--- config.mk ---
export PLATFORM = asap7
export DESIGN_NAME = mul_sequencer
export DESIGN_NICKNAME = d
export VERILOG_FILES = /design/src/rtl/mul_sequencer_pkg.sv /design/src/rtl/mul_shift_add_dp.sv /design/src/rtl/mul_sequencer.sv
export SDC_FILE = /design/constraint.sdc
export NUM_CORES = 1
export LEC_CHECK = 0
export BUFFER_PORTS_ARGS = -buffer_cell BUFx4_ASAP7_75t_R
export CAP_MARGIN = 20
export CORE_AREA = 0.8 0.8 26.4 26.6
export CORNER = WC
export CTS_CLUSTER_SIZE = 28
export DETAILED_ROUTE_END_ITERATION = 10
export DIE_AREA = 0 0 27.2 27.4
export HOLD_SLACK_MARGIN = 12.0
export PLACE_DENSITY = 0.75
export SETUP_SLACK_MARGIN = 30.0
export SLEW_MARGIN = 20
export SYNTH_ARGS = -nofsm -noshare
export SYNTH_HDL_FRONTEND = slang
export SYNTH_HIERARCHICAL = 1
export SYNTH_MINIMUM_KEEP_SIZE = 0
export SYNTH_SLANG_ARGS = --single-unit
--- constraint.sdc ---
# times in ps, capacitances in fF
create_clock -name clk -period 1840 [get_ports clk]
set_clock_uncertainty 10 [all_clocks]
set_input_delay 552 -clock clk [delete_from_list [all_inputs] [get_ports clk]]
set_output_delay 552 -clock clk [all_outputs]
set_load 3 [all_outputs]
--- src/rtl/mul_sequencer_pkg.sv ---
// rtl/mul_sequencer_pkg.sv - shared encodings for the iterative multiply unit
//
// Purpose: operation and FSM state encodings used by mul_sequencer and its datapath.
// Contents:
//   mulop_e       MulOp encodings (11 is reserved and executes as UMULL)
//   state_e       sequencer states IDLE/CALC/FIX/DONE
//   op_is_signed  true only for SMULL, the one op that works on magnitudes

package mul_sequencer_pkg;

    typedef enum logic [1:0] {
        MULOP_MUL   = 2'b00,
        MULOP_UMULL = 2'b01,
        MULOP_SMULL = 2'b10,
        MULOP_RSVD  = 2'b11
    } mulop_e;

    typedef enum logic [1:0] {
        IDLE = 2'd0,
        CALC = 2'd1,
        FIX  = 2'd2,
        DONE = 2'd3
    } state_e;

    function automatic logic op_is_signed(input logic [1:0] op);
        return op == MULOP_SMULL;
    endfunction

endpackage

--- src/rtl/mul_shift_add_dp.sv ---
// rtl/mul_shift_add_dp.sv - shift-add multiply datapath: operands, accumulator, counter, fix-up
//
// Purpose: holds the operand, accumulator and iteration-counter registers of the
// sequential multiplier and produces the sign-corrected, flagged result.
// Ports:
//   clk, reset            clock, asynchronous active-high reset
//   load                  latch op/operands, clear accumulator, arm counter
//   step                  one shift-add iteration
//   fix                   apply sign correction and register results/flags
//   mulop                 operation code presented with load
//   srca, srcb            multiplicand / multiplier presented with load
//   count_zero            last iteration is the current one
//   result_lo, result_hi  registered product halves (hi forced 0 for MUL)
//   mul_n, mul_z          registered negative / zero flags

module mul_shift_add_dp
    import mul_sequencer_pkg::*;
#(
    parameter int WIDTH = 32
) (
    input  logic             clk,
    input  logic             reset,
    input  logic             load,
    input  logic             step,
    input  logic             fix,
    input  logic [1:0]       mulop,
    input  logic [WIDTH-1:0] srca,
    input  logic [WIDTH-1:0] srcb,
    output logic             count_zero,
    output logic [WIDTH-1:0] result_lo,
    output logic [WIDTH-1:0] result_hi,
    output logic             mul_n,
    output logic             mul_z
);

    localparam int            CW       = (WIDTH > 2) ? $clog2(WIDTH) : 1;
    localparam logic [CW-1:0] CNT_INIT = CW'(WIDTH - 1);
    localparam logic [CW-1:0] CNT_ONE  = CW'(1);

    logic [1:0]         op_q;
    logic               neg_q;
    // Multiplicand lives in a double-width register and is shifted left each
    // iteration, so the accumulator add is always the same full-width add.
    logic [2*WIDTH-1:0] mcand_q;
    logic [WIDTH-1:0]   mplier_q;
    logic [2*WIDTH-1:0] acc_q;
    logic [CW-1:0]      count_q;

    logic               load_signed;
    logic               neg_d;
    logic [WIDTH-1:0]   a_mag;
    logic [WIDTH-1:0]   b_mag;
    logic [2*WIDTH-1:0] prod;
    logic               is_mul;
    logic [WIDTH-1:0]   lo_d;
    logic [WIDTH-1:0]   hi_d;
    logic               n_d;
    logic               z_d;

    // Magnitudes are WIDTH-bit unsigned: the most negative input maps to
    // 2^(WIDTH-1), which still fits, so no overflow handling is needed.
    always_comb begin
        load_signed = op_is_signed(mulop);
        a_mag       = (load_signed && srca[WIDTH-1]) ? -srca : srca;
        b_mag       = (load_signed && srcb[WIDTH-1]) ? -srcb : srcb;
        neg_d       = load_signed & (srca[WIDTH-1] ^ srcb[WIDTH-1]);
    end

    always_comb begin
        prod   = neg_q ? -acc_q : acc_q;
        is_mul = (op_q == MULOP_MUL);
        lo_d   = prod[WIDTH-1:0];
        hi_d   = is_mul ? '0 : prod[2*WIDTH-1:WIDTH];
        n_d    = is_mul ? prod[WIDTH-1] : prod[2*WIDTH-1];
        z_d    = is_mul ? (lo_d == '0) : (prod == '0);
    end

    assign count_zero = (count_q == '0);

    always_ff @(posedge clk or posedge reset) begin
        if (reset) begin
            op_q      <= '0;
            neg_q     <= 1'b0;
            mcand_q   <= '0;
            mplier_q  <= '0;
            acc_q     <= '0;
            count_q   <= '0;
            result_lo <= '0;
            result_hi <= '0;
            mul_n     <= 1'b0;
            mul_z     <= 1'b0;
        end else begin
            if (load) begin
                op_q     <= mulop;
                neg_q    <= neg_d;
                mcand_q  <= {{WIDTH{1'b0}}, a_mag};
                mplier_q <= b_mag;
                acc_q    <= '0;
                count_q  <= CNT_INIT;
            end else if (step) begin
                if (mplier_q[0]) begin
                    acc_q <= acc_q + mcand_q;
                end
                mcand_q  <= mcand_q << 1;
                mplier_q <= mplier_q >> 1;
                count_q  <= count_q - CNT_ONE;
            end
            // Results only move here, so they hold across idling and across
            // a new Start until the next operation reaches its fix-up.
            if (fix) begin
                result_lo <= lo_d;
                result_hi <= hi_d;
                mul_n     <= n_d;
                mul_z     <= z_d;
            end
        end
    end

endmodule

--- src/rtl/mul_sequencer.sv ---
// rtl/mul_sequencer.sv - fixed-latency iterative multiply sequencer (MUL/UMULL/SMULL)
//
// Purpose: launches a shift-add multiply on Start, reports Busy while iterating and
// pulses Done one cycle when results are valid (WIDTH+2 cycles after Start).
// Ports:
//   clk, reset          clock, asynchronous active-high reset
//   Start               launch request, honoured only in IDLE or DONE
//   MulOp               00 MUL, 01 UMULL, 10 SMULL, 11 treated as UMULL
//   SrcA, SrcB          operands, captured on an accepted Start
//   Busy                high in CALC and FIX
//   Done                one-cycle pulse in DONE
//   ResultLo, ResultHi  product halves (ResultHi is 0 for MUL)
//   MulN, MulZ          negative / zero flags of the product

module mul_sequencer
    import mul_sequencer_pkg::*;
#(
    parameter int WIDTH = 32
) (
    input  logic             clk,
    input  logic             reset,
    input  logic             Start,
    input  logic [1:0]       MulOp,
    input  logic [WIDTH-1:0] SrcA,
    input  logic [WIDTH-1:0] SrcB,
    output logic             Busy,
    output logic             Done,
    output logic [WIDTH-1:0] ResultLo,
    output logic [WIDTH-1:0] ResultHi,
    output logic             MulN,
    output logic             MulZ
);

    state_e state_q;
    state_e state_d;

    logic load;
    logic step;
    logic fix;
    logic count_zero;

    always_ff @(posedge clk or posedge reset) begin
        if (reset) begin
            state_q <= IDLE;
        end else begin
            state_q <= state_d;
        end
    end

    always_comb begin
        state_d = state_q;
        load    = 1'b0;
        step    = 1'b0;
        fix     = 1'b0;
        Busy    = 1'b0;
        Done    = 1'b0;
        case (state_q)
            IDLE: begin
                if (Start) begin
                    load    = 1'b1;
                    state_d = CALC;
                end
            end
            CALC: begin
                Busy = 1'b1;
                step = 1'b1;
                if (count_zero) begin
                    state_d = FIX;
                end
            end
            FIX: begin
                Busy    = 1'b1;
                fix     = 1'b1;
                state_d = DONE;
            end
            DONE: begin
                // Done still pulses when a back-to-back Start is taken here.
                Done = 1'b1;
                if (Start) begin
                    load    = 1'b1;
                    state_d = CALC;
                end else begin
                    state_d = IDLE;
                end
            end
            default: state_d = IDLE;
        endcase
    end

    mul_shift_add_dp #(
        .WIDTH(WIDTH)
    ) u_dp (
        .clk       (clk),
        .reset     (reset),
        .load      (load),
        .step      (step),
        .fix       (fix),
        .mulop     (MulOp),
        .srca      (SrcA),
        .srcb      (SrcB),
        .count_zero(count_zero),
        .result_lo (ResultLo),
        .result_hi (ResultHi),
        .mul_n     (MulN),
        .mul_z     (MulZ)
    );

endmodule
==> results of run 1 <==
final timing paths:
| kind | end | slack [ps] | depth (start not counted) |
|---|---|---|---|
| max reg2reg | u_dp/mul_z | 968 | 10 |
| max in group asynchronous | u_dp/result_lo[15] | 979 | 4 |
| max | u_dp/mplier_q[29] | 641 | 11 |
| min reg2reg | u_dp/result_hi[23] | 74 | 1 |
| min | u_dp/result_hi[23] | 74 | 1 |
| min in group asynchronous | state_q[1] | 437 | 2 |
critical path, cell delays in order:
cell     delay [ps]
BUFx4            39
OR4x1            69
OR3x1            62
OR5x1            94
OR5x1           104
OR4x1            77
OR3x1            70
OR4x1            77
NAND2x1          29
XNOR2x2          60
AO222x2          59
per-stage QoR:
stage / util / setup WS [ps] / cell area [sq um] / std cells
3_5_place_dp: 0.490 / 522 / 321 / 2781
2_1_floorplan: - / 143 / 315 / 2611
3_3_place_gp: 0.490 / 528 / 321 / 2781
6_report: 0.501 / 641 / 328 / 2812
5_1_grt: 0.501 / 633 / 328 / 2812
4_1_cts: 0.501 / 649 / 328 / 2810
metal layers:
layer | vias to the layer above | GRT usage | part of all wire
M1 | 8300 | - | -
M7 | - | 0 | 0
M2 | 12600 | 0.268 | 0.39
M4 | 120 | 0.0258 | 0.11
M3 | 1500 | 0.205 | 0.47
M6 | 0 | 0 | 0
M5 | 0 | 0.0186 | 0.025
sequential cells by signal, indices dropped and copies added, names as in the netlist:
signal	flops
u_dp/acc_q	64
u_dp/mcand_q	64
u_dp/mplier_q	32
u_dp/result_hi	32
u_dp/result_lo	32
u_dp/count_q	5
state_q	2
u_dp/op_q	2
u_dp/mul_n	1
u_dp/mul_z	1
u_dp/neg_q	1
Yosys cell counts (all sizes together) (33+ instances only):
library cell and instances:
DFFASRHQN 236, BUF 222, INV 217, NAND2 196
AO21 193, XOR2 132, OA21 130, AND2 115
XNOR2 113, OA211 105, AND3 101, AND4 77
OR2 72, NOR2 61, AOI21 60, MAJ 53
OR3 52, OAI21 43, AO22 33
power by group:
group	internal, uW	total [uW]	leakage (uW)	switching (uW)
registers	185	295	0.528	109
clock network	54.9	100	0.138	45.3
logic	458	847	2.69	386
total	698	1240	3.35	541
layout make-up:
type	count	area (sq um)	area share
Inverter	217	9.59	0.0292
Clock buffer	23	6.02	0.0183
Multi-Input combinational cell	1700	189	0.576
Tie cell	236	10.3	0.0315
Tap cell	238	6.94	0.0211
Timing Repair Buffer	156	15.9	0.0484
Clock inverter	6	1.02	0.00311
Sequential cell	236	89.5	0.273
cells by family after synthesis:
kind of cell | count (synthesis)
flops | 236
other cells | 2
simple gates | 746
buf+inv | 439
xor+xnor | 245
fa+ha+maj | 54
compound gates | 655
==> impl_metrics.yaml, run 1 <==
sta:
  final.setup.tns_ps: 0
  hold_viol: 0
  max_slew_margin: 0.262
  fmax_mhz: 834
  hold-worst-slack_ps: 74.1
  drv_slew: 0
  grt_setup_unrepaired: "no"
  fin_crit_sh: 0.652
  setup_viol: 0
  worstMarginPinSlew_ps: 236
  finalCriticalPeriod_ps: 1199
synth:
  syn-mean-instance-area_sq_um: 0.128
  synth_comb_area_leader: "compound AO/OA/AOI/OAI gates"
  netlist_area_sq_um: 304
  synth_cells: 2377
  synth_compound_area_frac: 0.243
  yosysTopAreaCell: "DFFASRHQNx1"
  synthFlopType: "DFFASRHQNx1"
  async_flop_share: 1.00
  synthSimpleGateAreaFrac: 0.225
  synth_fa_ha_area_frac: 0.0235
  ys_types: 42
  synth_seq_area_share: 0.294
  synth_seq_cells: 236
  synth_xor_area_frac: 0.129
  yosys_warnings: 33
  synth_top_area_share: 0.294
  ys_top_cells_by_area: "DFFASRHQNx1, XOR2x2, XNOR2x2"
die:
  start_util: 0.465
  die_w_microns: 27.2
  io_pins: 137
  core_region_area_sq_um: 655
  die_area_sq_um: 745
  die_y_microns: 27.4
  num_rows: 95
power:
  power_density_nw_per_um2: 3790
  p_leak_uw: 3.35
  power_uw: 1240
  vdd_drop_max_mv: 1.46
route:
  wl_m2_mm: 2.67
  postRouteAntennaNets: 0
  wire_per_inst_microns: 2.41
  via_count: 22600
  dr_wl_m4_microns: 727
  viasPerCell: 8.02
  drtPass1Iterations: 4
  finalWirelength_mm: 6.77
  dr_wl_m3_mm: 3.21
  drc: 0
  drt-initial-drc-count: 627
cells_and_area:
  nNetsFinal: 2634
  n_fill_cell: 3273
  mostFrequentLayoutCells: "DFFASRHQNx1, TIEHIx1, INVx1"
  diodes: 0
  area_delta_synth_final_pct: 7.84
  drive_gt1_frac: 0.368
setup_path:
  worstPathMaxFanout: 6
  crit_arrival_ps: 1295
  crit_start: "SrcB[0]"
  critPathKind: "in2reg"
  reg2reg_from: "u_dp/acc_q[1]"
  required_ps: 1935
  critPathLaunchType: "input pin"
  end_kind: "flip-flop"
clocking:
  cts-root-buf: "BUFx8"
  numCtsBuffers: 17
  insertion_delay_ps: 128
  cts_sinks: 236
  htreeDepth: 1
  cts_setup_buffers: 0
  path_clk_slew_ps: 21
  tritoncts: "done"
  cts.hold.buffers_added: 0
  clk_path_buf_depth: 3
  cts.repair.resized: 0
global_routing:
  grt_pass1_wl_mm: 10.4
  grt_max_degree: 83
  grt_pass1_vias: 19800
  grt_overflow: 0
  grtUsageTotal: 0.106
min_path:
  worstHoldStart: "u_dp/result_hi[23]"
  min_path_type: "reg2reg"
placement:
  io_buffer_count: 136
  gp_congestion: 0.619
  hpwl_mm: 5.27
job:
  cap_violations: 0
run_status:
  status: "finished, final reports clean"
Note: power is estimated with default switching activity, not from simulation.
==> run 2: changes to the inputs <==
--- a/config.mk
+++ b/config.mk
@@ -5,15 +5,16 @@
 export SDC_FILE = /design/constraint.sdc
 export NUM_CORES = 1
 export LEC_CHECK = 0
+export ABC_AREA = 1
 export BUFFER_PORTS_ARGS = -buffer_cell BUFx4_ASAP7_75t_R
 export CAP_MARGIN = 20
-export CORE_AREA = 0.8 0.8 26.4 26.6
+export CORE_AREA = 0.8 0.8 26.6 26.8
 export CORNER = WC
 export CTS_CLUSTER_SIZE = 28
 export DETAILED_ROUTE_END_ITERATION = 10
-export DIE_AREA = 0 0 27.2 27.4
+export DIE_AREA = 0 0 27.4 27.6
 export HOLD_SLACK_MARGIN = 12.0
-export PLACE_DENSITY = 0.75
+export PLACE_DENSITY = 0.77
 export SETUP_SLACK_MARGIN = 30.0
 export SLEW_MARGIN = 20
 export SYNTH_ARGS = -nofsm -noshare
==> constraint.sdc (replaced) <==
# times in ps, capacitances in fF
create_clock -name clk -period 1000 [get_ports clk]
set_clock_uncertainty 10 [all_clocks]
set_input_delay 300 -clock clk [delete_from_list [all_inputs] [get_ports clk]]
set_output_delay 300 -clock clk [all_outputs]
set_load 3 [all_outputs]
==> run 2 against run 1 <==
Hold slack got worse by 2.4 ps. Non-clock buffer count increased by 2. Cell area increased by 3.9%. Clock power increased by 82%. Utilization increased by 0.98 points.
==> impl_metrics.yaml, run 2 <==
synth:
  ys_types: 43
  async_flop_share: 1.00
  ys_top_cells_by_area: "DFFASRHQNx1, NOR2x1, NAND2x1"
  synthFlopType: "DFFASRHQNx1"
  yosys-top-cells-count: "INVx1, NOR2x1, NAND2x1, AO21x1, DFFASRHQNx1"
  yosys_warnings: 33
  netlist_area_sq_um: 310
  synth.most_common_cell: "INVx1"
  yosysTopAreaCell: "DFFASRHQNx1"
  synth_cells: 2575
  synth_top_area_share: 0.289
  synth_seq_cells: 236
  syn-mean-instance-area_sq_um: 0.120
  synth_seq_area_share: 0.289
setup_path:
  reg2reg_from: "u_dp/acc_q[0]"
  r2r_end: "u_dp/acc_q[46]"
  crit_start: "SrcA[2]"
  critPathBufInv: 2
  critPathLaunchType: "input pin"
  cp_common_cell: "OAI21x1"
  r2r_slack_ps: 327
  critPathKind: "in2reg"
  r2r_cells: 13
  crit_arrival_ps: 759
  crit_family: "simple AND/OR/NAND/NOR gates"
  crit_path_max_incr_delay_ps: 89
  slowest_stage: "AND4x1"
  path_cells: "BUFx4, INVx1, AND3x2, AND3x1, AND4x1, NAND3x1, OAI21x1, AND3x1, OAI21x1, OAI21x1"
  worstPathMaxFanout: 6
  end_kind: "flip-flop"
  required_ps: 1072
global_routing:
  grt_pass1_wl_mm: 11.1
  grt_overflow: 0
  grt_pass1_vias: 21400
  grt_max_degree: 85
  grtUsageTotal: 0.113
route:
  viasPerCell: 7.45
  drt-initial-drc-count: 490
  postRouteAntennaNets: 0
  drtPass1Iterations: 4
  finalWirelength_mm: 7.24
  wire_per_inst_microns: 2.32
  drc: 0
  via_count: 23200
sta:
  worstMarginPinSlew_ps: 257
  final.setup.tns_ps: 0
  grt_setup_unrepaired: "no"
  fin_crit_sh: 0.687
  finalCriticalPeriod_ps: 687
  drv_slew: 0
  max_slew_margin: 0.196
  setup_viol: 0
  fmax_mhz: 1460
  hold_viol: 0
placement:
  io_buffer_count: 136
  gp_congestion: 0.628
  hpwl_mm: 5.94
die:
  core_region_area_sq_um: 668
  start_util: 0.464
  io_pins: 137
  die_w_microns: 27.4
  num_rows: 96
  die_area_sq_um: 756
  die_y_microns: 27.6
job:
  cap_violations: 0
clocking:
  path_clk_slew_ps: 21
  clk_path_buf_depth: 3
  cts_sinks: 236
  cts.hold.buffers_added: 0
  cts.repair.resized: 0
  htreeDepth: 1
  numCtsBuffers: 16
  tritoncts: "done"
  cts_setup_buffers: 0
  cts-root-buf: "BUFx8"
  insertion_delay_ps: 124
power:
  p_leak_uw: 3.74
  power_uw: 1800
  vdd_drop_max_mv: 2.66
  power_density_nw_per_um2: 5280
min_path:
  holdPathEnd: "u_dp/mplier_q[5]"
  min_path_type: "reg2reg"
  worstHoldStart: "u_dp/mplier_q[5]"
  hold_path_depth: 1
cells_and_area:
  diodes: 0
  mostFrequentLayoutCells: "INVx1, NOR2x1, NAND2x1"
  final_common_cell: "INVx1"
  nNetsFinal: 2937
  drive_gt1_frac: 0.220
  area_delta_synth_final_pct: 10.1
  n_fill_cell: 3371
  reg.largest.list: "u_dp/acc_q (64), u_dp/mcand_q (64)"
run_status:
  status: "finished, final reports clean"
run 2: changes by cell type in the layout (fill, tap and decap cells not counted), moves of 47 or more:
cell | before | now
NOR2x1 | 60 | 333
OAI21x1 | 43 | 196
INVx1 | 214 | 352
OA211x2 | 105 | 1
OA21x2 | 130 | 38
AND2x2 | 114 | 203
NAND2x1 | 196 | 280
AND4x1 | 77 | 5
AND3x1 | 101 | 33
OAI22x1 | 10 | 77
XNOR2x2 | 113 | 49
AO21x1 | 193 | 256
OR2x2 | 72 | 15
AOI21x1 | 60 | 107
run 2: cell type report:
class,instances,area (sq um),share of cell area
Multi-Input combinational cell,1860,195,0.572
Sequential cell,236,89.5,0.262
Clock buffer,23,6.05,0.0177
Inverter,359,15.9,0.0466
Tie cell,236,10.3,0.0303
Clock inverter,4,0.394,0.00115
Timing Repair Buffer,158,16.6,0.0488
Tap cell,241,7.03,0.0206
run 2: cells by family (layout without fill, tap and decap cells):
family	after synthesis	in the layout	synth area share
DFF	236	236	0.289
other	2	236	0.000283
xor gates and xnor gates	149	149	0.0772
adders and majority gates	20	20	0.00871
and+or+nand+nor	936	936	0.274
buffers and inverters	477	544	0.0802
AOI/OAI and AO/OA	755	755	0.271
run 2: metal layers:
layer / wire length [microns] / track usage
M6: 0 / 0
M3: 3630 / 0.241
M5: 185 / 0.0205
M2: 2670 / 0.264
M7: 0 / 0
M4: 756 / 0.0231
run 2: worst reg2reg max path: stages, from the launching register on:
cell	delay (ps)
DFFASRHQNx1	142
NOR2x1	35
INVx1	28
FAx1	34
INVx1	35
OR3x1	60
NOR2x1	29
NOR2x1	29
OAI21x1	44
AND2x2	47
NOR2x1	29
OAI21x1	37
XOR2x2	51
OAI21x1	18
run 2: per-stage QoR:
step	instance area [sq um]	utilization	std cells	hold slack, ps	setup slack (ps)
3_3_place_gp	333	0.499	3085	70.2	199
4_1_cts	340	0.510	3114	71.0	319
6_report	341	0.511	3117	71.7	313
3_5_place_dp	334	0.500	3087	71.0	194
2_1_floorplan	320	-	2809	67.3	137
5_1_grt	341	0.511	3117	73.7	303
run 2: worst max path at each step:
stage | slack, ps | to | depth (start not counted)
floorplan | 137 | u_dp/acc_q[0] | 1
global placement | 199 | u_dp/mplier_q[27] | 11
detailed placement | 194 | u_dp/mplier_q[29] | 11
CTS | 319 | Busy | 2
global route | 303 | u_dp/mplier_q[29] | 11
finish | 313 | u_dp/mcand_q[30] | 10
run 2: power by group:
part | internal (uW) | total [uW] | switching, uW | leakage, uW
combinational | 502 | 1170 | 667 | 3.11
clock | 100 | 182 | 81.4 | 0.136
sequential | 319 | 445 | 125 | 0.495
==> run 3: changes to the inputs <==
==> constraint.sdc (replaced) <==
# times in ps, capacitances in fF
create_clock -name clk -period 590 [get_ports clk]
set_clock_uncertainty 10 [all_clocks]
set_input_delay 177 -clock clk [delete_from_list [all_inputs] [get_ports clk]]
set_output_delay 177 -clock clk [all_outputs]
set_load 3 [all_outputs]
==> run 3 against run 2 <==
Global-route usage up 0.61 points. Non-clock buffer count is 299 higher. Setup slack worse by 310 ps. Clock power is 71% higher. Highest routed layer is now M6. Cell area up 8.3%. Sequential share of layout area is 2.0 points lower. Largest cell class unchanged. First-iteration DRC count is 2.4% lower. Combinational power grew 98%. Clock-buffer cell count unchanged. Hold slack got worse by 2.3 ps. Routed wire length up 5.2%.
==> impl_metrics.yaml, run 3 (synthesis gave the netlist of run 2 again) <==
route:
  drt-initial-drc-count: 478
  drtPass1Iterations: 4
  finalWirelength_mm: 7.62
  viasPerCell: 7.20
  postRouteAntennaNets: 0
  drc: 0
  wire_per_inst_microns: 2.23
  via_count: 24600
cells_and_area:
  reg.largest.list: "u_dp/acc_q (64), u_dp/mcand_q (64)"
  nNetsFinal: 3236
  diodes: 0
  finalNonFillerCells: 3417
  design_area_sq_um: 369
  final_common_cell: "INVx1"
  mostFrequentLayoutCells: "INVx1, NOR2x1, NAND2x1"
  drive_gt1_frac: 0.309
  area_delta_synth_final_pct: 19.3
sta:
  fmax_mhz: 1700
  fin_crit_sh: 0.999
  hold_viol: 0
  setup_viol: 0
  worstMarginPinSlew_ps: 214
  drv_slew: 0
  max_slew_margin: 0.331
  finalCriticalPeriod_ps: 589
  grt_setup_unrepaired: "yes"
setup_path:
  crit_path_max_incr_delay_ps: 118
  critPathKind: "reg2reg"
  critPathBufInv: 0
  r2r_slack_ps: 0.5
  crit_start: "u_dp/acc_q[20]"
  crit_arrival_ps: 665
  end_kind: "flip-flop"
  required_ps: 666
  reg2reg_from: "u_dp/acc_q[20]"
  r2r_end: "u_dp/mul_z"
  critPathLaunchType: "flip-flop"
  worstPathMaxFanout: 3
  slowest_stage: "DFFASRHQNx1"
  cp-endpoint: "u_dp/mul_z"
  crit_family: "simple AND/OR/NAND/NOR gates"
  path_cells: "NAND2x1, NOR2x1, NAND2x1, OAI21x1, NAND2x1, NOR2x1, XOR2x2, OAI21x1, NOR2x1, NAND2x1, NOR2x1, AOI21x1, OAI21x1"
  r2r_cells: 13
  crit_cells: 13
run_status:
  status: "finished, final reports clean"
min_path:
  min_path_type: "in2async"
global_routing:
  grt_overflow: 0
  grt_pass1_wl_mm: 11.7
  grt_pass1_vias: 22700
  grt_max_degree: 93
  grtUsageTotal: 0.119
clocking:
  tritoncts: "done"
  numCtsBuffers: 16
  insertion_delay_ps: 123
  path_clk_slew_ps: 23
  clk_path_buf_depth: 3
  htreeDepth: 1
  cts-root-buf: "BUFx8"
  cts.hold.buffers_added: 0
  cts_sinks: 236
power:
  p_leak_uw: 4.26
  p_int_uw: 1750
  power_density_nw_per_um2: 9000
  p_comb_frac: 0.698
  p_sw_uw: 1560
  clockPowerShare: 0.094
  vdd_drop_max_mv: 3.72
  p_sw_frac: 0.471
  power_uw: 3320
  pwr-share-seq: 0.209
die:
  io_pins: 137
  die_y_microns: 27.6
  die_area_sq_um: 756
  core_region_area_sq_um: 668
  start_util: 0.464
  num_rows: 96
  die_w_microns: 27.4
job:
  cap_violations: 0
placement:
  hpwl_mm: 6.25
  placed_area_sq_um: 348
  gp_congestion: 0.617
  io_buffer_count: 136
  place_inst: 3249
## run 3: worst min-delay path by stage
stage	slack [ps]	from	end
3_3_place_gp	70	u_dp/mplier_q[18]	u_dp/mplier_q[18]
6_report	69	reset	state_q[0]
4_1_cts	64	reset	state_q[0]
3_5_place_dp	72	u_dp/mplier_q[9]	u_dp/mplier_q[9]
2_1_floorplan	67	u_dp/mplier_q[21]	u_dp/mplier_q[21]
5_1_grt	61	reset	state_q[0]
## run 3: power by group through the flow
stage                     sequential (uW)  combinational (uW)  clock (uW)
after detailed placement              719                2100           0
after global routing                  701                2410         324
after CTS                             694                2240         312
final                                 693                2320         311
after global placement                713                2070           0
after floorplan                       664                1780           0
## run 3: timing repair
action,4_1_cts,5_1_grt
endpoints found under the setup margin,41,42
pin swaps,77,66
gates resized for setup,42,35
setup buffers,109,30
## run 3: layout make-up
| cell class | instances | area [sq um] |
|---|---|---|
| tie | 236 | 10.3 |
| multi-input combinational | 1860 | 198 |
| timing repair buffer | 457 | 41.7 |
| tap | 241 | 7.03 |
| clock inverter | 5 | 0.714 |
| sequential | 236 | 89.5 |
| fill | 3283 | 298 |
| clock buffer | 23 | 6.02 |
| inverter | 359 | 16.2 |
## run 3: per-stage QoR
step / setup WS (ps) / hold WS [ps] / util / setup TNS, ps
3_3_place_gp: -17.7 / 70.1 / 0.521 / -171
5_1_grt: -15.6 / 61.2 / 0.553 / -70.7
4_1_cts: 6.17 / 64.0 / 0.546 / 0
3_5_place_dp: -19.6 / 71.9 / 0.521 / -275
2_1_floorplan: 27.1 / 67.3 / - / 0
6_report: 0.500 / 69.4 / 0.553 / 0
## run 3: layer usage
metal  track usage  wire (microns)  up-vias
M3           0.253            3820     1654
M1               -               -     9247
M2           0.270            2570    13500
M6               0               3        0
M5          0.0302             283        2
M4          0.0263             932      174
M7               0               0        -
